**config.mk**
```make
export PLATFORM = asap7
export DESIGN_NAME = instr_sequencer
export DESIGN_NICKNAME = d
export VERILOG_FILES = /design/src/rtl/instr_sequencer.sv
export SDC_FILE = /design/constraint.sdc
export NUM_CORES = 1
export LEC_CHECK = 0
export ABC_AREA = 0
export BUFFER_PORTS_ARGS = -buffer_cell BUFx2_ASAP7_75t_R
export CAP_MARGIN = 20
export CORE_MARGIN = 1
export CORE_UTILIZATION = 46
export CORNER = WC
export CTS_CLUSTER_DIAMETER = 10
export DETAILED_ROUTE_END_ITERATION = 12
export PLACE_DENSITY = 0.73
export SLEW_MARGIN = 20
export SYNTH_ARGS = -nofsm -noshare
export SYNTH_HDL_FRONTEND = slang
export SYNTH_SLANG_ARGS = --single-unit
```
**constraint.sdc**
```tcl
# times in ps, capacitances in fF
create_clock -name clock -period 520 [get_ports clock]
set_clock_uncertainty 5 [all_clocks]
set_input_delay 104 -clock clock [delete_from_list [all_inputs] [get_ports clock]]
set_output_delay 104 -clock clock [all_outputs]
set_load 1 [all_outputs]
```
**src/rtl/instr_sequencer.sv**
```systemverilog
// Multi-cycle control sequencer: decodes one instruction at a time and steps it through EXEC/MEM/WB.
// Latency: ready again 2 (STORE), 3 (ALU/ALUI) or 4 (LOAD) cycles from the transfer edge.
// Backpressure: instr_ready only in IDLE; a held instr_valid is taken at the next IDLE edge. Option: R0_ZERO_EN.
module instr_sequencer #(
    parameter int CNT_W           = 16,
    parameter bit HALT_ON_ILLEGAL = 1'b1
) (
    input  logic             clock,
    input  logic             reset,
    input  logic [31:0]      instr,
    input  logic             instr_valid,
    output logic             instr_ready,
    input  logic [3:0]       status,
    output logic             write,
    output logic [4:0]       writeReg,
    output logic [4:0]       readA,
    output logic [4:0]       readB,
    output logic [4:0]       sel,
    output logic             muxSel,
    output logic             cin,
    output logic             writeRam,
    output logic             wb_sel,
    output logic [3:0]       flags,
    output logic [CNT_W-1:0] retired,
    output logic             halted,
    output logic             err_illegal
);

    typedef enum logic [2:0] {S_IDLE, S_EXEC, S_MEM, S_WB, S_HALTED} state_t;

    localparam logic [2:0] C_NOP   = 3'b000;
    localparam logic [2:0] C_ALU   = 3'b001;
    localparam logic [2:0] C_ALUI  = 3'b010;
    localparam logic [2:0] C_LOAD  = 3'b011;
    localparam logic [2:0] C_STORE = 3'b100;
    localparam logic [2:0] C_HALT  = 3'b101;

    state_t           state_q, state_d;
    logic [2:0]       cls_q, cls_d;
    logic [4:0]       sel_q, sel_d, rd_q, rd_d, ra_q, ra_d, rb_q, rb_d;
    logic             cin_q, cin_d;
    logic [3:0]       flags_q, flags_d;
    logic [CNT_W-1:0] retired_q, retired_d;
    logic             err_q, err_d;
    logic             xfer;
    logic             unused_bits;

    assign unused_bits = ^instr[7:0];

    // Gated by reset so the upstream never sees ready while the sequencer is held.
    assign instr_ready = (state_q == S_IDLE) && reset;
    assign xfer        = instr_valid && instr_ready;
    assign flags       = flags_q;
    assign retired     = retired_q;
    assign halted      = (state_q == S_HALTED);
    assign err_illegal = err_q;

    always_comb begin
        state_d   = state_q;
        cls_d     = cls_q;
        sel_d     = sel_q;
        rd_d      = rd_q;
        ra_d      = ra_q;
        rb_d      = rb_q;
        cin_d     = cin_q;
        flags_d   = flags_q;
        retired_d = retired_q;
        err_d     = err_q;
        write     = 1'b0;
        writeReg  = '0;
        readA     = '0;
        readB     = '0;
        sel       = '0;
        muxSel    = 1'b0;
        cin       = 1'b0;
        writeRam  = 1'b0;
        wb_sel    = 1'b0;

        // Control pins come straight from the latched fields and hold from EXEC through WB.
        if (state_q == S_EXEC || state_q == S_MEM || state_q == S_WB) begin
            writeReg = rd_q;
            readA    = ra_q;
            readB    = rb_q;
            sel      = sel_q;
            muxSel   = (cls_q == C_ALUI);
            cin      = cin_q;
        end

        case (state_q)
            S_IDLE: begin
                if (xfer) begin
                    cls_d = instr[31:29];
                    sel_d = instr[28:24];
                    rd_d  = instr[23:19];
                    ra_d  = instr[18:14];
                    rb_d  = instr[13:9];
                    cin_d = instr[8];
                    case (instr[31:29])
                        C_NOP: retired_d = retired_q + CNT_W'(1);
                        C_HALT: begin
                            retired_d = retired_q + CNT_W'(1);
                            state_d   = S_HALTED;
                        end
                        C_ALU, C_ALUI, C_LOAD, C_STORE: state_d = S_EXEC;
                        default: begin
                            err_d   = 1'b1;
                            state_d = HALT_ON_ILLEGAL ? S_HALTED : S_IDLE;
                        end
                    endcase
                end
            end
            S_EXEC: begin
                if (cls_q == C_STORE) begin
                    writeRam  = 1'b1;
                    retired_d = retired_q + CNT_W'(1);
                    state_d   = S_IDLE;
                end else if (cls_q == C_LOAD) begin
                    state_d = S_MEM;
                end else begin
                    state_d = S_WB;
                end
            end
            S_MEM: begin
                wb_sel  = 1'b1;
                state_d = S_WB;
            end
            S_WB: begin
`ifdef R0_ZERO_EN
                write = (rd_q != 5'd0);
`else
                write = 1'b1;
`endif
                wb_sel = (cls_q == C_LOAD);
                if (cls_q == C_ALU || cls_q == C_ALUI) begin
                    flags_d = status;
                end
                retired_d = retired_q + CNT_W'(1);
                state_d   = S_IDLE;
            end
            S_HALTED: state_d = S_HALTED;
            default:  state_d = S_IDLE;
        endcase
    end

    always_ff @(posedge clock or negedge reset) begin
        if (!reset) begin
            state_q   <= S_IDLE;
            cls_q     <= '0;
            sel_q     <= '0;
            rd_q      <= '0;
            ra_q      <= '0;
            rb_q      <= '0;
            cin_q     <= 1'b0;
            flags_q   <= '0;
            retired_q <= '0;
            err_q     <= 1'b0;
        end else begin
            state_q   <= state_d;
            cls_q     <= cls_d;
            sel_q     <= sel_d;
            rd_q      <= rd_d;
            ra_q      <= ra_d;
            rb_q      <= rb_d;
            cin_q     <= cin_d;
            flags_q   <= flags_d;
            retired_q <= retired_d;
            err_q     <= err_d;
        end
    end

endmodule

```
==> results.py, run 1 <==
metrics = {
    "drt": {
        "viasPerCell": 5.74,
        "num_vias": 2458,
        "antenna_left": 0,
        "wl_um": 657,
        "drtIter0Drc": 57,
        "drt_pre_antenna_iters": 2,
        "wl_per_cell_um": 1.54,
        "drc": 0,
    },
    "sta": {
        "setup_viol": 0,
        "hold_slack_ps": 37.5,
        "rsz0062_at_grt": "false",
        "post-route-min-period_ps": 497,
        "fmax_ghz": 2.01,
        "slew_viol_final": 0,
        "hold_viol_final": 0,
        "slew-limit-headroom": 0.332,
        "finalCritPeriodShare": 0.956,
        "tns_ps": 0,
        "worst_pin_slew_ps": 214,
    },
    "cts": {
        "cts_tree": "done",
        "clk_pin_slew_worst_paths_ps": 59,
        "root_buffer": "BUFx2",
        "cts_buffers": 5,
        "cts_hold_buf": 0,
        "insertion_delay_ps": 81,
        "clk_path_buf_depth": 2,
        "clock_sinks": 48,
        "h-tree-depth": 2,
    },
    "placement": {
        "io_buffers": 78,
        "dpl.hpwl_um": 502,
        "routabilityCongestion": 0.516,
    },
    "grt": {
        "busiest_layer": "M3",
        "gr-usage-m2": 0.138,
        "grt_max_degree": 49,
        "m4_usage": 0.0254,
        "grt.total_usage": 0.0705,
        "grt_overflow": 0,
        "grt_pass1_wl_um": 1100,
        "grt_pass1_vias": 2466,
        "grtUsagem3": 0.145,
    },
    "hold_path": {
        "min_path_type": "input pin to flip-flop",
    },
    "critical_path": {
        "criticalPathCategory": "flip-flop to output port",
        "worst_setup_path_start_kind": "flip-flop",
        "cp.required_ps": 411,
        "endpoint_kind": "output port",
        "path_max_fanout": 21,
        "cp.arrival_ps": 388,
    },
    "run": {
        "maxCapViolations": 0,
    },
    "synth": {
        "synthCells": 238,
        "synth_area_leaders": "DFFASRHQNx1 (51%), NOR2x1 (12%), AO21x1 (6.3%)",
        "synth_largest_area_cell": "DFFASRHQNx1",
        "synth_cell_types": 28,
        "post-synth-top-area-fraction": 0.507,
        "yosys_warnings": 1,
        "seq_area_frac_synth": 0.507,
        "syn-cell-area_um2": 35.9,
        "ys_seq_elements": 48,
        "synth_area_per_cell_um2": 0.151,
    },
    "status": {
        "outcome": "finished, final reports clean",
    },
    "floorplan": {
        "die_h_um": 10.8,
        "dieArea_um2": 117,
        "core-area_um2": 76.0,
        "start_util": 0.472,
        "top_level_ports": 87,
        "die_w_um": 10.8,
        "rows": 32,
    },
    "pwr": {
        "vdd_drop_max_mv": 2.75,
        "power_density_nw_per_um2": 10300,
        "p_leak_nw": 412,
    },
    "finish": {
        "final_layout_size_suffix_gt1_frac": 0.365,
        "multi_input_area_um2": 15.1,
        "seqCellArea_um2": 18.2,
        "diodes": 0,
        "nets": 405,
        "fill_cells": 439,
        "area.growth.synth_to_final_pct": 26.8,
    },
}
[metrics by stage]
stage / cell area (um2) / cells / power, mW / util / setup slack, ps
after CTS: 45.5 / 428 / 0.471 / 0.598 / 8.12
after global routing: 45.5 / 428 / 0.490 / 0.599 / 1.33
final: 45.5 / 428 / 0.468 / 0.599 / 22.9
after global placement: 45.0 / 421 / 0.434 / 0.591 / 27.0
after detailed placement: 45.0 / 421 / 0.438 / 0.591 / 24.2
after floorplan: 38.0 / 285 / 0.372 / - / 75.6
[final cells by class]
cell class | count | area share
flip-flops and latches | 48 | 0.400
multi-input cells | 147 | 0.331
repair buffers | 90 | 0.149
tie cells | 48 | 0.0461
well taps | 64 | 0.0410
inverters | 26 | 0.0253
clock buffers | 5 | 0.00801
[Yosys cell counts, drive strengths merged]
master	count
OAI21	3
AO21	26
AND4	2
OR3	6
TIEHI	1
OR4	11
AND2	5
XNOR2	15
DFFASRHQN	48
AOI211	1
NOR2	48
OR5	3
OA211	3
AND5	1
OR2	2
XOR2	1
OA31	1
INV	26
BUF	16
OA21	6
NAND2	8
AND3	5
[logic make-up after synthesis]
kind of cell / after synthesis / share of synthesized area
simple gates: 91 / 0.235
flops: 48 / 0.507
buf+inv: 42 / 0.0719
other cells: 1 / 0.00122
xor+xnor: 16 / 0.0743
compound gates: 40 / 0.111
[cell usage in the layout, fill, tap and decap left out, types with 4 or more instances in the layout]
cell type     n
TIEHIx1      48
AND3x1        4
NAND2x1       8
AO21x1       26
BUFx2        89
DFFASRHQNx1  48
AND2x2        5
OR4x1         6
NOR2x1       48
INVx1        25
XNOR2x1       7
OR3x1         6
OA21x2        6
OR4x2         5
XNOR2x2       8
[worst paths after layout]
kind	startpoint	to	slack, ps	cells after the start
worst max-delay path	state_q[2]$_DFFE_PN0P_	sel[3]	23	5
worst min register to register	retired[15]$_DFFE_PN0P_	retired[15]$_DFFE_PN0P_	95	2
worst max register to register	state_q[0]$_DFFE_PN0P_	retired[5]$_DFFE_PN0P_	25	7
max in group asynchronous	reset	rb_q[2]$_DFFE_PN0P_	374	2
min in group asynchronous	reset	state_q[2]$_DFFE_PN0P_	80	2
worst min-delay path	instr[20]	rd_q[1]$_DFFE_PN0P_	38	2
[worst max-delay path, cell delays in order (launching register included)]
cell	delay, ps
DFFASRHQNx1	106
BUFx2	54
NAND2x1	30
BUFx6f	51
NOR2x1	27
BUFx2	34
[state kept, by name, summed over array words and instances (netlist names), 3 cells and up]
name,count
sel_q,5
rd_q,5
state_q,3
cls_q,3
retired,16
ra_q,5
flags,4
rb_q,5
[report_power, final]
part           internal, mW  switching (mW)
Clock               0.00780          0.0239
Sequential            0.149          0.0354
Combinational         0.136           0.115
[what timing repair did]
| action | 4_1_cts | 5_1_grt |
|---|---|---|
| setup buffers | 2 | 0 |
| setup endpoints to repair | 21 | 18 |
| pin swaps | 0 | 0 |
| resized for setup | 0 | 1 |
[routing by layer]
layer | routed length [um] | vias up
M5 | 52 | 0
M4 | 56 | 59
M3 | 325 | 135
M7 | 0 | -
M2 | 222 | 1306
M1 | - | 958
M6 | 0 | 0
Power figures use the tool's default switching activity.
==> run 2, diff against run 1 <==
Settings changed: ABC_AREA 0 to default, CORE_MARGIN 1 to default, CORE_UTILIZATION 46 to 39, PLACE_DENSITY 0.73 to default.
==> run 2 against run 1 <==
Net effect:
- power grew 4.0%
- sequential cell count is the same
- critical endpoint is now writeReg[3]
- register-to-register slack worse by 4 ps
- sequential share of layout area is 0.86 points lower
- combinational power grew 3%
- highest routed layer unchanged
- wire length grew 1.1%
- global-route usage is 0.74 points lower
==> results.py, run 2 (synthesis gave the netlist of run 1 again) <==
metrics = {
    "status": {
        "outcome": "finished, final reports clean",
    },
    "sta": {
        "worst_pin_slew_ps": 216,
        "slew-limit-headroom": 0.324,
        "finalCritPeriodShare": 0.963,
        "setup_viol": 0,
        "post-route-min-period_ps": 501,
        "hold_viol_final": 0,
        "fmax_ghz": 2.00,
        "fin_ws_ps": 19.1,
        "slew_viol_final": 0,
        "tns_ps": 0,
    },
    "placement": {
        "routabilityCongestion": 0.533,
        "io_buffers": 78,
        "dpl.hpwl_um": 493,
        "dp_slack_ps": 22.4,
    },
    "drt": {
        "drc": 0,
        "wl_um": 664,
        "wl_m3_um": 304,
        "antenna_left": 0,
        "viasPerCell": 5.70,
        "wl_per_cell_um": 1.50,
        "drt_pre_antenna_iters": 2,
        "drtIter0Drc": 56,
        "num_vias": 2519,
        "dr_wl_m4_um": 57,
        "wl_m2_um": 246,
    },
    "grt": {
        "grt_overflow": 0,
        "grt.total_usage": 0.0630,
        "grt_max_degree": 49,
        "grt_pass1_vias": 2493,
        "grt_pass1_wl_um": 1120,
    },
    "floorplan": {
        "top_level_ports": 87,
        "die_h_um": 11.6,
        "rows": 35,
        "start_util": 0.397,
        "dieArea_um2": 134,
        "die_w_um": 11.6,
        "core-area_um2": 90.3,
    },
    "critical_path": {
        "cp_cell_sequence": "BUFx3 > NAND2x2 > NAND2x1 > BUFx10 > NOR2x1 > BUFx2",
        "crit_path_start": "state_q[0]$_DFFE_PN0P_",
        "worst_setup_path_start_kind": "flip-flop",
        "slowest_delay_ps": 111,
        "path_max_fanout": 21,
        "cpLargestDelayFamily": "buffers and inverters",
        "cp.arrival_ps": 392,
        "criticalPathCategory": "flip-flop to output port",
        "rr_startpoint": "state_q[0]$_DFFE_PN0P_",
        "worst_path_max_delay_cell": "DFFASRHQNx1",
        "path_buf_inv": 3,
        "cp.required_ps": 411,
        "endpoint_kind": "output port",
    },
    "finish": {
        "layout_commonest_cell": "BUFx2",
        "area.growth.synth_to_final_pct": 29.6,
        "final_layout_size_suffix_gt1_frac": 0.382,
        "seqCellArea_um2": 18.2,
        "nets": 410,
        "largest_register_ffs": 16,
        "multi_input_area_um2": 15.1,
        "diodes": 0,
        "layout_common_cells": "BUFx2 (95), NOR2x1 (48), DFFASRHQNx1 (48), TIEHIx1 (48), AO21x1 (26)",
        "fill_cells": 526,
    },
    "run": {
        "maxCapViolations": 0,
    },
    "cts": {
        "insertion_delay_ps": 87,
        "h-tree-depth": 2,
        "clk_path_buf_depth": 2,
        "cts_tree": "done",
        "clock_sinks": 48,
        "clk_pin_slew_worst_paths_ps": 72,
        "cts_buffers": 5,
        "cts_hold_buf": 0,
        "root_buffer": "BUFx2",
    },
    "pwr": {
        "power_density_nw_per_um2": 10500,
        "total_power_mw": 0.486,
        "vdd_drop_max_mv": 3.43,
        "p_leak_nw": 425,
    },
    "hold_path": {
        "min_path_type": "input pin to flip-flop",
        "hold_path_startpoint": "instr[22]",
    },
}
## run 2: area by class of cell
cell class / count / share of cell area
clock buffers: 6 / 0.0122
inverters: 26 / 0.0248
clock inverters: 2 / 0.00345
tie cells: 48 / 0.0451
multi-input cells: 147 / 0.325
well taps: 70 / 0.0439
repair buffers: 95 / 0.154
flip-flops and latches: 48 / 0.391
## run 2: per-layer routing
layer / global-route usage / vias up / share of wire
M2: 0.131 / 1359 / 0.37
M4: 0.0248 / 54 / 0.086
M3: 0.123 / 133 / 0.46
M7: 0 / - / 0
M5: 0.0331 / 0 / 0.083
M6: 0 / 0 / 0
M1: - / 973 / -
## run 2: path summary, 6_finish.rpt
path | cells after the start | end | slack, ps
worst max-delay path | 6 | writeReg[3] | 19
min in group asynchronous | 2 | cls_q[0]$_DFFE_PN0P_ | 73
max in group asynchronous | 2 | retired[14]$_DFFE_PN0P_ | 378
worst min-delay path | 2 | rd_q[3]$_DFFE_PN0P_ | 28
worst max register to register | 7 | retired[5]$_DFFE_PN0P_ | 20
worst min register to register | 2 | err_illegal$_DFFE_PN0P_ | 93
## run 2: per-stage QoR
| step | cells | utilization | area [um2] | hold WS (ps) |
|---|---|---|---|---|
| 5_1_grt | 442 | 0.515 | 46.5 | 18.1 |
| 3_5_place_dp | 431 | 0.503 | 45.4 | 95.6 |
| 6_report | 442 | 0.515 | 46.5 | 27.8 |
| 2_1_floorplan | 285 | - | 38.0 | 70.8 |
| 3_3_place_gp | 431 | 0.503 | 45.4 | 93.5 |
| 4_1_cts | 441 | 0.513 | 46.3 | 24.3 |
## run 2: report_power, final
part	switching, mW	leakage [nW]	total [mW]	internal, mW
sequential	0.0331	121	0.182	0.149
combinational	0.118	292	0.260	0.142
clock	0.0282	11.4	0.0439	0.0157
total	0.179	425	0.486	0.307
## run 2: timing repair
item	CTS	global route
setup buffers	2	1
cloned	0	0
resized for setup	1	4
setup endpoints to repair	22	22
==> run 3, diff against run 2 <==
Settings changed: CELL_PAD_IN_SITES_DETAIL_PLACEMENT from default to 0, CELL_PAD_IN_SITES_GLOBAL_PLACEMENT from default to 1, PLACE_DENSITY_LB_ADDON from default to 0.1.
==> run 3 against run 2 <==
Net effect:
- combinational power barely moved
- register-to-register slack improved by 2 ps
- largest cell class unchanged
- largest power group unchanged
- critical path type is now flip-flop to flip-flop
- via count fell by 1.9%
- critical endpoint is now retired[2]$_DFFE_PN0P_
- sequential share of layout area fell by 0.098 points
- sequential power barely moved
==> results.py, run 3 (synthesis gave the netlist of run 1 again) <==
metrics = {
    "finish": {
        "layout_common_cells": "BUFx2 (96), NOR2x1 (48), DFFASRHQNx1 (48), TIEHIx1 (48), AO21x1 (26)",
        "nets": 411,
        "largest_register_ffs": 16,
        "final_core_util": 0.516,
        "fill_cells": 544,
        "diodes": 0,
        "area.growth.synth_to_final_pct": 29.9,
        "final_layout_size_suffix_gt1_frac": 0.383,
        "layout_commonest_cell": "BUFx2",
    },
    "grt": {
        "gr-usage-m2": 0.140,
        "grt_pass1_wl_um": 1130,
        "grt_pass1_vias": 2459,
        "grt_overflow": 0,
        "m4_usage": 0.0307,
        "grt_max_degree": 49,
        "grt.total_usage": 0.0636,
        "busiest_layer": "M2",
        "grtUsagem3": 0.117,
    },
    "cts": {
        "clk_pin_slew_worst_paths_ps": 65,
        "clock_sinks": 48,
        "clk_path_buf_depth": 2,
        "cts_buffers": 5,
        "cts_tree": "done",
        "insertion_delay_ps": 83,
        "root_buffer": "BUFx2",
        "h-tree-depth": 2,
    },
    "critical_path": {
        "cp_common_cell": "BUFx2",
        "worst_path_max_delay_cell": "DFFASRHQNx1",
        "cp.arrival_ps": 550,
        "worst_setup_path_start_kind": "flip-flop",
        "cpLargestDelayFamily": "simple AND/OR/NAND/NOR gates",
        "rr_startpoint": "state_q[1]$_DFFE_PN0P_",
        "crit_path_start": "state_q[1]$_DFFE_PN0P_",
        "r2r_slack_ps": 22,
        "path_depth": 7,
        "criticalPathCategory": "flip-flop to flip-flop",
        "cp.required_ps": 572,
        "worstRegToRegCells": 7,
        "endpoint": "retired[2]$_DFFE_PN0P_",
        "timing.rr.end": "retired[2]$_DFFE_PN0P_",
        "cp_cell_sequence": "BUFx2 > AND3x2 > OA31x2 > OR4x2 > BUFx2 > OR3x1 > XNOR2x1",
        "path_buf_inv": 2,
        "slowest_delay_ps": 110,
        "path_max_fanout": 12,
        "endpoint_kind": "flip-flop",
    },
    "floorplan": {
        "rows": 35,
        "dieArea_um2": 134,
        "top_level_ports": 87,
        "core-area_um2": 90.3,
        "die_h_um": 11.6,
        "die_w_um": 11.6,
        "start_util": 0.397,
    },
    "drt": {
        "antenna_left": 0,
        "wl_per_cell_um": 1.53,
        "wl_um": 676,
        "num_vias": 2472,
        "wl_m3_um": 304,
        "drt_pre_antenna_iters": 4,
        "viasPerCell": 5.58,
        "drtIter0Drc": 78,
        "dr_wl_m4_um": 71,
        "wl_m2_um": 254,
        "drc": 0,
    },
    "pwr": {
        "p_leak_nw": 428,
        "total_power_mw": 0.485,
        "vdd_drop_max_mv": 3.85,
        "power_density_nw_per_um2": 10400,
    },
    "sta": {
        "worst_pin_slew_ps": 230,
        "tns_ps": 0,
        "slew-limit-headroom": 0.280,
        "setup_viol": 0,
        "post-route-min-period_ps": 498,
        "rsz0062_at_grt": "false",
        "hold_viol_final": 0,
        "slew_viol_final": 0,
        "fmax_ghz": 2.01,
        "finalCritPeriodShare": 0.957,
    },
    "placement": {
        "dpl.hpwl_um": 500,
        "routabilityCongestion": 0.509,
        "io_buffers": 78,
    },
    "hold_path": {
        "min_path_type": "input pin to flip-flop",
    },
    "status": {
        "outcome": "finished, final reports clean",
    },
    "run": {
        "maxCapViolations": 0,
    },
}
-- run 3: cell types whose count changed in the layout (fill, tap and decap cells not counted) --
cell	delta
BUFx2	+1
INVx3	-1
BUFx8	+1
BUFx6f	+1
BUFx3	+1
BUFx10	-1
INVx4	-1
-- run 3: area by class of cell --
cell class                 count  area, um2  area share
multi-input combinational    147       15.1       0.324
clock buffer                   8      0.685      0.0147
tap                           70       2.04      0.0438
timing repair buffer          96       7.33       0.157
inverter                      26       1.15      0.0247
tie                           48       2.10      0.0450
sequential                    48       18.2       0.390
-- run 3: worst register-to-register path: stages (launching register included) --
cell and delay, ps:
DFFASRHQNx1 110, BUFx2 47, AND3x2 33, OA31x2 41, OR4x2 98, BUFx2 60, OR3x1 58, XNOR2x1 20
-- run 3: worst min-delay path by stage --
stage	start	to	slack (ps)	cells past startpoint
global route	instr[13]	rb_q[4]$_DFFE_PN0P_	25	2
floorplan	reset	cin_q$_DFFE_PN0P_	71	0
finish	instr[15]	ra_q[1]$_DFFE_PN0P_	33	2
CTS	instr[12]	rb_q[3]$_DFFE_PN0P_	31	2
detailed placement	err_illegal$_DFFE_PN0P_	err_illegal$_DFFE_PN0P_	95	2
global placement	err_illegal$_DFFE_PN0P_	err_illegal$_DFFE_PN0P_	94	2
-- run 3: through the flow --
| step | std cells | hold slack [ps] | area (um2) | worst slack [ps] |
|---|---|---|---|---|
| 3_5_place_dp | 432 | 94.9 | 45.5 | 24.6 |
| 4_1_cts | 442 | 31.2 | 46.4 | 5.60 |
| 5_1_grt | 443 | 24.9 | 46.6 | 0.929 |
| 2_1_floorplan | 285 | 70.8 | 38.0 | 75.6 |
| 3_3_place_gp | 432 | 93.8 | 45.5 | 27.2 |
| 6_report | 443 | 33.5 | 46.6 | 22.4 |
-- run 3: where the power goes --
group	total [mW]	internal [mW]	switching (mW)
sequential	0.183	0.149	0.0334
clock	0.0415	0.0157	0.0258
combinational	0.261	0.142	0.119
-- run 3: layer usage --
layer	part of all wire	vias to the layer above
M6	0	0
M4	0.11	51
M2	0.38	1314
M3	0.45	133
M7	0	-
M5	0.065	0
M1	-	974
-- run 3: what timing repair did --
| action | 4_1_cts | 5_1_grt |
|---|---|---|
| setup buffers | 2 | 1 |
| hold buffers | 0 | 0 |
| pin swaps | 0 | 0 |
| gates resized for setup | 1 | 3 |
| endpoints found under the setup margin | 21 | 21 |
